`config.mk`:
```
export PLATFORM = ihp-sg13g2
export DESIGN_NAME = pipe_hazard_ctrl_flat
export DESIGN_NICKNAME = d
export VERILOG_FILES = /design/src/rtl/mips_pkg.sv /design/src/rtl/pipe_hazard_ctrl_if.sv /design/src/rtl/load_use_detect.sv /design/src/rtl/pipe_hazard_ctrl.sv /design/src/flat_wrapper.sv
export SDC_FILE = /design/constraint.sdc
export NUM_CORES = 1
export LEC_CHECK = 0
export ABC_CLOCK_PERIOD_IN_PS = 2150
export CAP_MARGIN = 20
export CORE_AREA = 18 18 81 84
export CTS_CLUSTER_DIAMETER = 40
export CTS_CLUSTER_SIZE = 7
export DETAILED_ROUTE_END_ITERATION = 8
export DIE_AREA = 0 0 99 102
export DONT_BUFFER_PORTS = 1
export PLACE_DENSITY_LB_ADDON = 0.08
export RECOVER_POWER = 50
export REMOVE_ABC_BUFFERS = 1
export SYNTH_ARGS = -nofsm -noshare
export SYNTH_HDL_FRONTEND = slang
export SYNTH_SLANG_ARGS = --single-unit
```
`constraint.sdc`:
```
create_clock -name clk -period 2.15 [get_ports clk]
set_input_delay 0 -clock clk [delete_from_list [all_inputs] [get_ports clk]]
set_output_delay 0 -clock clk [all_outputs]
set_load 0.1 [all_outputs]
```
`src/rtl/mips_pkg.sv`:
```
// mips_pkg: shared definitions for the MIPS-32 pipeline control blocks.
//   state_t        hazard-controller FSM states (RUN, DIV_WAIT)
//   REG_ZERO       architectural register $zero; writes to it never create a hazard
//   DIV_CYCLES_DEF default EX-stage divider latency in cycles
package mips_pkg;

  typedef enum logic {
    RUN      = 1'b0,
    DIV_WAIT = 1'b1
  } state_t;

  localparam logic [4:0] REG_ZERO       = 5'd0;
  localparam int         DIV_CYCLES_DEF = 32;

endpackage

```
`src/rtl/pipe_hazard_ctrl_if.sv`:
```
// pipe_hazard_ctrl_if: bundles the ID/EX stage fields watched by the hazard
// controller together with the pipeline controls it returns.
//   master: pipeline side, drives the stage fields and consumes the controls
//   slave : hazard controller, consumes the stage fields and drives the controls
// Signalling: there is no valid/ready handshake here. Every stage field is
// sampled combinationally each cycle, and every control is valid in the same
// cycle as the hazard. ex_redirect and ex_div_start are single-cycle pulses.
// dbg_state exposes the controller FSM state for checkers.
interface pipe_hazard_ctrl_if #(
  parameter int REG_AW = 5
);
  import mips_pkg::*;

  logic [REG_AW-1:0] id_rs;
  logic [REG_AW-1:0] id_rt;
  logic              id_use_rs;
  logic              id_use_rt;
  logic              ex_memread;
  logic [REG_AW-1:0] ex_rd;
  logic              ex_redirect;
  logic              ex_div_start;

  logic              pc_stall;
  logic              ifid_stall;
  logic              ifid_flush;
  logic              idex_nop;
  logic              div_busy;
  logic [31:0]       stall_cnt;
  state_t            dbg_state;

  modport master (
    output id_rs, id_rt, id_use_rs, id_use_rt, ex_memread, ex_rd,
           ex_redirect, ex_div_start,
    input  pc_stall, ifid_stall, ifid_flush, idex_nop, div_busy,
           stall_cnt, dbg_state
  );

  modport slave (
    input  id_rs, id_rt, id_use_rs, id_use_rt, ex_memread, ex_rd,
           ex_redirect, ex_div_start,
    output pc_stall, ifid_stall, ifid_flush, idex_nop, div_busy,
           stall_cnt, dbg_state
  );

endinterface

```
`src/rtl/load_use_detect.sv`:
```
// load_use_detect: purely combinational load-use comparator. Flags when the
// load currently in EX writes a register that the ID instruction reads.
// Shared with the forwarding unit.
//   memread        EX instruction is a load
//   ex_rd          EX destination register
//   id_rs, id_rt   ID source registers
//   use_rs, use_rt ID instruction really reads rs / rt
//   hit            load-use hazard present
module load_use_detect
  import mips_pkg::*;
#(
  parameter int REG_AW = 5
) (
  input  logic              memread,
  input  logic [REG_AW-1:0] ex_rd,
  input  logic [REG_AW-1:0] id_rs,
  input  logic [REG_AW-1:0] id_rt,
  input  logic              use_rs,
  input  logic              use_rt,
  output logic              hit
);

  logic rd_live;
  logic rs_match;
  logic rt_match;

  // A load into $zero is discarded by the register file, so it cannot feed ID.
  assign rd_live  = (ex_rd != REG_AW'(REG_ZERO));
  assign rs_match = use_rs && (id_rs == ex_rd);
  assign rt_match = use_rt && (id_rt == ex_rd);
  assign hit      = memread && rd_live && (rs_match || rt_match);

endmodule

```
`src/rtl/pipe_hazard_ctrl.sv`:
```
// pipe_hazard_ctrl: pipeline hazard controller for the 5-stage MIPS-32 core.
// Produces PC-hold, IF/ID stall/flush and ID/EX bubble controls for load-use
// stalls, taken branch/jump redirects and multi-cycle divide occupancy.
// Ports:
//   clk  core clock, rising edge
//   rst  asynchronous active-high reset
//   hz   pipe_hazard_ctrl_if.slave: ID/EX fields in, pipeline controls out,
//        plus stall_cnt and dbg_state
// Parameters:
//   DIV_CYCLES  EX-stage divider latency in cycles (>= 2)
//   REG_AW      register-address width
// Configuration macro PIPE_HAZARD_STALL_CNT_EN: when defined, stall_cnt is a
// saturating 32-bit count of cycles with pc_stall=1; otherwise it is tied to 0
// and no counter flops exist.
module pipe_hazard_ctrl
  import mips_pkg::*;
#(
  parameter int DIV_CYCLES = DIV_CYCLES_DEF,
  parameter int REG_AW     = 5
) (
  input  logic              clk,
  input  logic              rst,
  pipe_hazard_ctrl_if.slave hz
);

  localparam int            CW       = $clog2(DIV_CYCLES);
  localparam logic [CW-1:0] CNT_LOAD = CW'(DIV_CYCLES - 1);

  state_t        state_q;
  state_t        state_d;
  logic [CW-1:0] cnt_q;
  logic [CW-1:0] cnt_d;
  logic          lu_hit;
  logic          pc_stall;
  logic          ifid_stall;
  logic          ifid_flush;
  logic          idex_nop;
  logic          div_busy;

  load_use_detect #(.REG_AW(REG_AW)) u_load_use_detect (
    .memread (hz.ex_memread),
    .ex_rd   (hz.ex_rd),
    .id_rs   (hz.id_rs),
    .id_rt   (hz.id_rt),
    .use_rs  (hz.id_use_rs),
    .use_rt  (hz.id_use_rt),
    .hit     (lu_hit)
  );

  always_ff @(posedge clk or posedge rst) begin
    if (rst) begin
      state_q <= RUN;
      cnt_q   <= '0;
    end else begin
      state_q <= state_d;
      cnt_q   <= cnt_d;
    end
  end

  always_comb begin
    state_d    = state_q;
    cnt_d      = cnt_q;
    pc_stall   = 1'b0;
    ifid_stall = 1'b0;
    ifid_flush = 1'b0;
    idex_nop   = 1'b0;
    div_busy   = 1'b0;
    // Outputs are forced low while reset is held; the register reset itself is async.
    if (!rst) begin
      unique case (state_q)
        RUN: begin
          if (hz.ex_redirect) begin
            // The ID instruction is squashed, so a coincident load-use is moot.
            ifid_flush = 1'b1;
            idex_nop   = 1'b1;
          end else if (lu_hit) begin
            pc_stall   = 1'b1;
            ifid_stall = 1'b1;
            idex_nop   = 1'b1;
          end
          if (hz.ex_div_start && !hz.ex_redirect) begin
            state_d = DIV_WAIT;
            cnt_d   = CNT_LOAD;
          end
        end
        DIV_WAIT: begin
          // EX is frozen: redirect/div_start cannot occur and load-use is moot.
          pc_stall   = 1'b1;
          ifid_stall = 1'b1;
          idex_nop   = 1'b1;
          div_busy   = 1'b1;
          if (cnt_q != '0) cnt_d = cnt_q - CW'(1);
          // Leaving on the edge where the counter reaches 0 gives DIV_CYCLES-1 busy cycles.
          if (cnt_q <= CW'(1)) state_d = RUN;
        end
        default: state_d = RUN;
      endcase
    end
  end

  assign hz.pc_stall   = pc_stall;
  assign hz.ifid_stall = ifid_stall;
  assign hz.ifid_flush = ifid_flush;
  assign hz.idex_nop   = idex_nop;
  assign hz.div_busy   = div_busy;
  assign hz.dbg_state  = state_q;

`ifdef PIPE_HAZARD_STALL_CNT_EN
  logic [31:0] stall_cnt_q;

  always_ff @(posedge clk or posedge rst) begin
    if (rst) begin
      stall_cnt_q <= '0;
    end else if (pc_stall && (stall_cnt_q != 32'hFFFF_FFFF)) begin
      stall_cnt_q <= stall_cnt_q + 32'd1;
    end
  end

  assign hz.stall_cnt = stall_cnt_q;
`else
  assign hz.stall_cnt = '0;
`endif

endmodule

```
`src/flat_wrapper.sv`:
```
// flat-port wrapper written by rule: the top's interface ports become plain ports
module pipe_hazard_ctrl_flat import mips_pkg::*;
#(
  parameter int DIV_CYCLES = DIV_CYCLES_DEF,
  parameter int REG_AW     = 5
)
  (clk, rst, hz_id_rs, hz_id_rt, hz_id_use_rs, hz_id_use_rt, hz_ex_memread, hz_ex_rd, hz_ex_redirect, hz_ex_div_start, hz_pc_stall, hz_ifid_stall, hz_ifid_flush, hz_idex_nop, hz_div_busy, hz_stall_cnt, hz_dbg_state);
  pipe_hazard_ctrl_if #(.REG_AW(REG_AW)) hz_i ();
  input  logic clk;
  input  logic rst;
  input wire logic [$bits(hz_i.id_rs)-1:0] hz_id_rs;
  input wire logic [$bits(hz_i.id_rt)-1:0] hz_id_rt;
  input wire logic [$bits(hz_i.id_use_rs)-1:0] hz_id_use_rs;
  input wire logic [$bits(hz_i.id_use_rt)-1:0] hz_id_use_rt;
  input wire logic [$bits(hz_i.ex_memread)-1:0] hz_ex_memread;
  input wire logic [$bits(hz_i.ex_rd)-1:0] hz_ex_rd;
  input wire logic [$bits(hz_i.ex_redirect)-1:0] hz_ex_redirect;
  input wire logic [$bits(hz_i.ex_div_start)-1:0] hz_ex_div_start;
  output wire logic [$bits(hz_i.pc_stall)-1:0] hz_pc_stall;
  output wire logic [$bits(hz_i.ifid_stall)-1:0] hz_ifid_stall;
  output wire logic [$bits(hz_i.ifid_flush)-1:0] hz_ifid_flush;
  output wire logic [$bits(hz_i.idex_nop)-1:0] hz_idex_nop;
  output wire logic [$bits(hz_i.div_busy)-1:0] hz_div_busy;
  output wire logic [$bits(hz_i.stall_cnt)-1:0] hz_stall_cnt;
  output wire logic [$bits(hz_i.dbg_state)-1:0] hz_dbg_state;
  assign hz_i.id_rs = hz_id_rs;
  assign hz_i.id_rt = hz_id_rt;
  assign hz_i.id_use_rs = hz_id_use_rs;
  assign hz_i.id_use_rt = hz_id_use_rt;
  assign hz_i.ex_memread = hz_ex_memread;
  assign hz_i.ex_rd = hz_ex_rd;
  assign hz_i.ex_redirect = hz_ex_redirect;
  assign hz_i.ex_div_start = hz_ex_div_start;
  assign hz_pc_stall = hz_i.pc_stall;
  assign hz_ifid_stall = hz_i.ifid_stall;
  assign hz_ifid_flush = hz_i.ifid_flush;
  assign hz_idex_nop = hz_i.idex_nop;
  assign hz_div_busy = hz_i.div_busy;
  assign hz_stall_cnt = hz_i.stall_cnt;
  assign hz_dbg_state = hz_i.dbg_state;
  pipe_hazard_ctrl #(.DIV_CYCLES(DIV_CYCLES), .REG_AW(REG_AW)) u_core (.clk(clk), .rst(rst), .hz(hz_i));
endmodule
```
==> run_results.csv, run 1 <==
group,metric,value,unit
floorplanning,coreArea,4010,um^2
timing,whs,2.42,ps
clock_tree,tritoncts,"built",
clock_tree,cts_buffers,3,
power_and_ir_drop,switching_share,48.0,%
synthesis,yosysUniqueCellTypes,25,
place,dp.cells,98,
synthesis,synthCells,95,
global_routing,grt_antenna_before_repair,0,
global_routing,grt_overflow,0,
routing,wl,2670,um
hold_path,hp-class,"input port to flop",
timing,timing.final.ws_setup,768,ps
place,numPortBuffers,0,
timing,skew,1.23,ps
timing,setup_viol,0,
floorplanning,start_util,28.4,%
timing,min_period,1380,ps
timing,worst_slew_pin_slew,491,ps
finish,nNetsFinal,126,
place,placed_cell_area,1150,um^2
clock_tree,cts-root-buf,"buf_2",
global_routing,grt_max_degree,10,
synthesis,ys_warn_count,1,
critical_path,crit_required,2150,ps
synthesis,ys_ff_latch,6,
timing,slew_viol_final,0,
flow_run,maxCapViolations,0,
clock_tree,numClockSinks,6,
finish,area_growth,5.26,%
routing,drc,0,
power_and_ir_drop,p_comb_share,46.7,%
power_and_ir_drop,clock_power_share,8.8,%
power_and_ir_drop,peakVddDrop,1.54,mV
floorplanning,ios,60,
clock_tree,htreeDepth,1,
timing,fmax,0.724,GHz
clock_tree,clk_path_buf_depth,2,
finish,drive_above_1_share,4.90,%
finish,mostFrequentLayoutCells,"tielo (32), xor2_1 (8), o21ai_1 (7), dfrbpq_1 (6)",
finish,antenna_cells,0,
power_and_ir_drop,seq_power_share,44.6,%
finish,final_core_util,29.9,%
floorplanning,dieArea,10100,um^2
timing,hold_violations,0,
power_and_ir_drop,p_sw,0.280,mW
global_routing,grt_pass1_wl,3980,um
routing,wl_metal4,15,um
timing,finalSetupTns,0,ps
place,dpl.hpwl,2410,um
routing,drt_iter0_drc,19,
critical_path,worstSetupPathType,"flop to primary output",
floorplanning,rows,17,
routing,vias,485,
place,gp_congestion,0.535,
timing,rsz0062_at_grt,"false",
finish,stdcell_count,102,
power_and_ir_drop,internal_power,0.303,mW
power_and_ir_drop,pwr_density_cell,487,nW/um^2
global_routing,grt_pass1_vias,534,
critical_path,arrival,1380,ps
timing,fin_crit_sh,64.3,%
synthesis,synth-seq-area-share,25.8,%
critical_path,reg2reg_from,"u_core.hz.dbg_state",
floorplanning,dieWidth,99,um
routing,first_pass_iters,4,
routing,metal3WireLength,1070,um
power_and_ir_drop,leakagePower,176,nW
hold_path,min_from,"rst",
routing,ant_nets,0,
finish,fin_area,1200,um^2
finish,final_common_cell,"tielo",
timing,slew_headroom,80.4,%
status,status,"completed",
clock_tree,clk_latency,140,ps
global_routing,grt.total_usage,3.69,%
floorplanning,die_height,102,um
power_and_ir_drop,fin_total_pwr,0.583,mW
critical_path,crit_fanout,6,
place,place_worst_setup_slack,916,ps
critical_path,startpoint,"u_core.hz.dbg_state",
clock_tree,cts_resized,0,
synthesis,synth_area,1140,um^2
routing,vias_per_cell,4.75,
synthesis,synth_ff_type,"dfrbpq_1",
clock_tree,clk_pin_slew,40,ps
critical_path,crit_path_start_kind,"flop",
floorplanning,tap_cells,0,
routing,wl_metal2,1580,um
timing,drv_fanout,0,
critical_path,end_kind,"primary output",
routing,wl_per_cell,26.2,um
synthesis,avgSynthCellArea,12.0,um^2
==> worst max-delay path: stages, from the launching register on <==
cell and delay (ps):
dfrbpq_1 500, nor2_1 190, or2_1 140, o21ai_1 40, buf_1 360
==> cell type report <==
| cell class | instances | area, um^2 |
|---|---|---|
| clock buffer | 3 | 27.2 |
| multi-input combinational | 49 | 555 |
| sequential | 6 | 294 |
| inverter | 5 | 27.2 |
| fill | 288 | 2810 |
| tie | 32 | 232 |
| timing repair buffer | 7 | 61.7 |
==> what timing repair did <==
action | in CTS | in global routing
hold buffers | 1 | 0
hold endpoints to repair | 2 | 0
setup buffers | 0 | 0
==> sequential cells by signal (all words and copies together) (netlist names) <==
register and count:
u_core.cnt_q 5, u_core.hz.dbg_state 1
==> cells by family after synthesis <==
group / synth area share [%]
compound gates: 12.9
xor+xnor: 12.8
buf+inv: 24.7
flops: 25.8
mux: 3.19
other cells: 0.638
simple gates: 19.9
==> power by group through the flow <==
stage	combinational, mW	clock [mW]	sequential (mW)
after floorplan	0.245	0	0.254
after global placement	0.270	0	0.264
after detailed placement	0.267	0	0.263
after CTS	0.269	0.0533	0.262
after global routing	0.293	0.0586	0.266
final	0.272	0.0511	0.260
==> final timing paths <==
path	end	cells past startpoint	slack [ps]
worst min register to register	u_core.cnt_q[4]	2	300
worst min-delay path	u_core.hz.dbg_state	2	2
worst max-delay path	hz_idex_nop	4	770
worst max register to register	u_core.cnt_q[3]	4	910
min in group asynchronous	u_core.cnt_q[2]	2	260
max in group asynchronous	u_core.cnt_q[1]	2	1870
==> synthesized netlist by cell type, drive strengths merged (2+ instances only) <==
library cell  number  area, um^2
buf               34         254
inv                5        27.2
a22oi              3        32.5
mux2               2        36.3
nor4               2        21.8
dfrbpq             6         294
nor3               2        18.1
o21ai              7        63.5
a221oi             2        29.0
xnor2              2        29.0
and2               2        18.1
or3                2        27.2
nand2              4        29.0
xor2               8         116
or4                2        29.0
nand2b             3        27.2
or2                3        27.2
==> layer usage <==
metal | part of all wire [%] | vias to the layer above | GRT usage (%)
Metal1 | - | 272 | -
Metal2 | 59 | 209 | 9.83
Metal3 | 40 | 4 | 5.39
Metal4 | 0.56 | 0 | 0
Metal5 | 0 | - | 0
(Power assumes the default switching activity.)
==> run 2, diff against run 1 <==
Settings changed: ABC_CLOCK_PERIOD_IN_PS 2150 to 1200.
Clock period 2.15 ns to 1.2 ns, I/O delays scaled along.
==> run_results.csv, run 2 (synthesized netlist as in run 1, its figures left out) <==
group,metric,value,unit
global_routing,grt_pass1_vias,557,
floorplanning,ios,60,
timing,hold_violations,0,
timing,setup_viol,0,
finish,antenna_cells,0,
clock_tree,cts_buffers,3,
finish,mostFrequentLayoutCells,"tielo (32), xor2_1 (8), o21ai_1 (7), dfrbpq_1 (6)",
place,dpl.hpwl,2430,um
hold_path,worstHoldPathCells,2,
critical_path,r2r-end,"u_core.cnt_q[2]",
critical_path,crit_required,1200,ps
global_routing,grt_max_degree,10,
critical_path,crit_chain,"nor2_1 > or2_1 > o21ai_1 > buf_1",
floorplanning,dieArea,10100,um^2
place,placed_cell_area,1180,um^2
power_and_ir_drop,leakagePower,173,nW
clock_tree,cts-root-buf,"buf_2",
floorplanning,tap_cells,0,
finish,stdcell_count,103,
routing,vias_per_cell,4.83,
clock_tree,cts_setup_buffers,0,
floorplanning,die_height,102,um
critical_path,crit_path_start_kind,"flop",
routing,wl_per_cell,26.4,um
floorplanning,dieWidth,99,um
clock_tree,hold_buffers,1,
flow_run,maxCapViolations,0,
critical_path,slowest_delay,360,ps
clock_tree,clk_path_buf_depth,2,
clock_tree,htreeDepth,1,
clock_tree,cts_resized,0,
timing,fin_crit_sh,84.1,%
clock_tree,tritoncts,"built",
critical_path,reg2reg_from,"u_core.cnt_q[2]",
hold_path,whs_endpoint,"u_core.hz.dbg_state",
floorplanning,start_util,28.4,%
finish,largest_reg_flops,5,
finish,drive_above_1_share,6.80,%
critical_path,cp_slowest_cell,"buf_1",
routing,first_pass_iters,6,
finish,regMostFlops,"u_core.cnt_q",
floorplanning,rows,17,
timing,slew_headroom,83.0,%
finish,fin_area,1210,um^2
global_routing,grt_antenna_before_repair,0,
finish,nNetsFinal,127,
critical_path,end_kind,"primary output",
critical_path,r2r_cells,4,
timing,rsz0062_at_grt,"false",
hold_path,min_from,"rst",
power_and_ir_drop,fin_total_pwr,1.06,mW
critical_path,rrSetupSlack,230,ps
critical_path,crit_fanout,6,
routing,wl,2720,um
place,gp_congestion,0.537,
timing,worst_slew_pin_slew,427,ps
timing,drv_fanout,0,
routing,drc,0,
global_routing,grt.total_usage,3.74,%
finish,area_growth,6.70,%
critical_path,worstSetupPathType,"flop to primary output",
power_and_ir_drop,peakVddDrop,2.32,mV
clock_tree,clk_pin_slew,40,ps
routing,drt_iter0_drc,25,
place,dp.cells,99,
timing,slew_viol_final,0,
clock_tree,numClockSinks,6,
hold_path,hp-class,"input port to flop",
routing,vias,498,
timing,skew,3.86,ps
timing,fmax,0.991,GHz
status,status,"completed",
critical_path,arrival,1010,ps
place,numPortBuffers,0,
clock_tree,clk_latency,150,ps
floorplanning,coreArea,4010,um^2
power_and_ir_drop,pwr_density_cell,873,nW/um^2
timing,min_period,1010,ps
global_routing,grt_pass1_wl,3970,um
global_routing,grt_overflow,0,
finish,final_common_cell,"tielo",
routing,ant_nets,0,
[run 2: worst max-delay path by stage]
| stage | start | endpoint | slack, ps | cells past startpoint |
|---|---|---|---|---|
| 2_1_floorplan | hz_ex_rd[0] | hz_ifid_stall | -600 | 4 |
| 3_3_place_gp | u_core.cnt_q[2] | u_core.cnt_q[3] | 270 | 4 |
| 3_5_place_dp | u_core.cnt_q[2] | u_core.cnt_q[3] | 250 | 4 |
| 4_1_cts | u_core.hz.dbg_state | hz_div_busy | 210 | 4 |
| 5_1_grt | u_core.hz.dbg_state | hz_idex_nop | 120 | 4 |
| 6_report | u_core.hz.dbg_state | hz_idex_nop | 190 | 4 |
[run 2: layout make-up]
| type | instances | area, um^2 |
|---|---|---|
| multi-input combinational | 49 | 555 |
| sequential | 6 | 294 |
| clock buffer | 3 | 27.2 |
| timing repair buffer | 8 | 78.0 |
| tie | 32 | 232 |
| inverter | 5 | 27.2 |
| fill | 297 | 2800 |
[run 2: power breakdown]
group	total, mW	switching, mW	internal, mW
combinational	0.532	0.409	0.123
clock	0.0943	0.0450	0.0491
sequential	0.434	0.0556	0.378
[run 2: worst max-delay path: cells and delay by family, from the launching register on]
family	cells	cell delay [ps]
buffers and inverters	1	360
DFF	1	240
AOI/OAI and AO/OA	1	40
and+or+nand+nor	2	220
[run 2: routing by layer]
layer / GRT usage (%) / part of all wire (%) / up-vias / routed length [um]
Metal5: 0 / 0 / - / 0
Metal4: 0 / 0.44 / 0 / 12
Metal3: 5.54 / 41 / 4 / 1130
Metal2: 9.87 / 58 / 219 / 1580
Metal1: - / - / 275 / -
[run 2: through the flow]
| step | utilization [%] | setup WS [ps] | TNS (ps) | hold WS (ps) |
|---|---|---|---|---|
| floorplan | - | -602 | -1920 | 110 |
| global placement | 29.4 | 274 | 0 | 124 |
| detailed placement | 29.4 | 253 | 0 | 121 |
| CTS | 30.5 | 215 | 0 | 11.0 |
| global route | 30.3 | 123 | 0 | 10.1 |
| finish | 30.3 | 190 | 0 | 8.70 |
==> run 3, diff against run 2 <==
Settings changed: ABC_CLOCK_PERIOD_IN_PS 1200 to 910.
Clock period 1.2 ns to 0.91 ns, I/O delays scaled along.
==> run_results.csv, run 3 (synthesized netlist as in run 1, its figures left out) <==
group,metric,value,unit
global_routing,grt_antenna_before_repair,0,
floorplanning,die_height,102,um
timing,timing.final.ws_setup,-31.0,ps
clock_tree,htreeDepth,1,
timing,worst_slew_pin_slew,213,ps
critical_path,crit_fanout,3,
global_routing,grt_pass1_vias,569,
hold_path,worstHoldPathCells,2,
critical_path,r2r_cells,5,
routing,drt_iter0_drc,27,
clock_tree,tritoncts,"built",
routing,drc,0,
finish,regMostFlops,"u_core.cnt_q",
floorplanning,coreArea,4010,um^2
clock_tree,clk_pin_slew,30,ps
finish,nNetsFinal,136,
flow_run,maxCapViolations,0,
floorplanning,ios,60,
timing,hold_violations,0,
clock_tree,cts_buffers,3,
critical_path,end_kind,"flop",
routing,wl,2830,um
global_routing,grt_overflow,0,
finish,mostFrequentLayoutCells,"tielo (32), buf_1 (10), xor2_1 (8), o21ai_1 (7), dfrbpq_1 (6)",
critical_path,worstSetupPathType,"flop to flop",
routing,first_pass_iters,2,
timing,slew_headroom,91.5,%
hold_path,whs_endpoint,"u_core.cnt_q[2]",
critical_path,r2r-end,"u_core.cnt_q[4]",
floorplanning,dieArea,10100,um^2
critical_path,crit_required,920,ps
place,gp_congestion,0.540,
hold_path,hp-class,"input port to flop",
clock_tree,clk_path_buf_depth,2,
critical_path,crit_path_start_kind,"flop",
power_and_ir_drop,peakVddDrop,4.18,mV
routing,metal3WireLength,1140,um
finish,drive_above_1_share,12.5,%
floorplanning,start_util,28.4,%
routing,ant_nets,0,
timing,slew_viol_final,0,
clock_tree,numClockSinks,6,
clock_tree,cts-root-buf,"buf_2",
routing,wl_metal4,0,um
finish,final_core_util,33.7,%
place,numPortBuffers,0,
routing,vias,511,
timing,setup_viol,3,
critical_path,crit_path_frequent_cell,"o21ai_1",
global_routing,grt_pass1_wl,4120,um
routing,wl_metal2,1690,um
timing,skew,1.05,ps
finish,antenna_cells,0,
critical_path,cpLargestDelayFamily,"compound AO/OA/AOI/OAI gates",
finish,final_common_cell,"tielo",
critical_path,rrSetupSlack,-30,ps
floorplanning,tap_cells,0,
power_and_ir_drop,fin_total_pwr,1.49,mW
status,violations,"negative setup slack",
routing,wl_per_cell,25.3,um
hold_path,min_from,"rst",
critical_path,slowest_delay,230,ps
timing,min_period,941,ps
floorplanning,dieWidth,99,um
timing,drv_fanout,0,
global_routing,grt.total_usage,3.88,%
power_and_ir_drop,pwr_density_cell,1100,nW/um^2
timing,rsz0062_at_grt,"true",
global_routing,grt_max_degree,10,
clock_tree,clk_latency,140,ps
finish,area_growth,18.8,%
timing,fin_crit_sh,103,%
floorplanning,rows,17,
power_and_ir_drop,leakagePower,166,nW
place,dpl.hpwl,2550,um
critical_path,arrival,950,ps
timing,fmax,1.06,GHz
critical_path,cp_slowest_cell,"or4_1",
critical_path,crit_chain,"or4_1 > o21ai_1 > buf_1 > a21oi_2 > o21ai_1",
critical_path,crit_buf_inv,1,
routing,vias_per_cell,4.56,
finish,largest_reg_flops,5,
critical_path,reg2reg_from,"u_core.cnt_q[4]",
status,status,"finished with violations",
run 3: stage by stage:
stage | hold WS (ps) | setup WS [ps] | TNS, ps | cells | area [um^2]
after global placement | 129 | 14.7 | 0 | 106 | 1260
after detailed placement | 124 | 7.15 | 0 | 106 | 1260
after floorplan | 110 | -892 | -4280 | 92 | 1110
after CTS | 24.6 | -6.29 | -6.29 | 110 | 1320
final | 24.5 | -31.0 | -78.5 | 112 | 1350
after global routing | 22.9 | -85.1 | -260 | 112 | 1350
run 3: repair_timing:
action                     CTS  global route
hold buffers                 1             0
setup endpoints to repair    2             8
pin swaps                    0             4
hold endpoints to repair     1             0
gates resized for setup      2             5
setup buffers                0             2
run 3: worst reg2reg max path: cells and delay by family (launching register included):
kind	cells	stage delay [ps]
and+or+nand+nor	1	230
AOI/OAI and AO/OA	3	300
buffers and inverters	1	120
DFF	1	180
run 3: layer usage:
layer   vias up  share of wire [%]  global-route usage, %
Metal5        -                  0                      0
Metal4        0                  0                      0
Metal3        0                 40                   5.80
Metal2      221                 60                   10.2
Metal1      290                  -                      -
run 3: worst max-delay path by stage:
stage,startpoint,depth (start not counted),endpoint
global placement,u_core.cnt_q[4],5,u_core.cnt_q[4]
CTS,u_core.cnt_q[4],5,u_core.cnt_q[4]
finish,u_core.cnt_q[4],5,u_core.cnt_q[4]
detailed placement,u_core.cnt_q[4],5,u_core.cnt_q[4]
floorplan,hz_ex_rd[0],4,hz_ifid_stall
global route,u_core.cnt_q[2],4,u_core.cnt_q[3]
run 3: area by class of cell:
cell class	count	area (um^2)
clock buffers	3	27.2
fillers	295	2660
inverters	5	29.0
multi-input cells	49	568
flip-flops and latches	6	294
tie cells	32	232
repair buffers	17	201
run 3: report_power, final:
part | total [mW] | internal [mW] | switching, mW
combinational | 0.823 | 0.233 | 0.590
clock | 0.114 | 0.0644 | 0.0493
sequential | 0.551 | 0.499 | 0.0526
total | 1.49 | 0.796 | 0.692
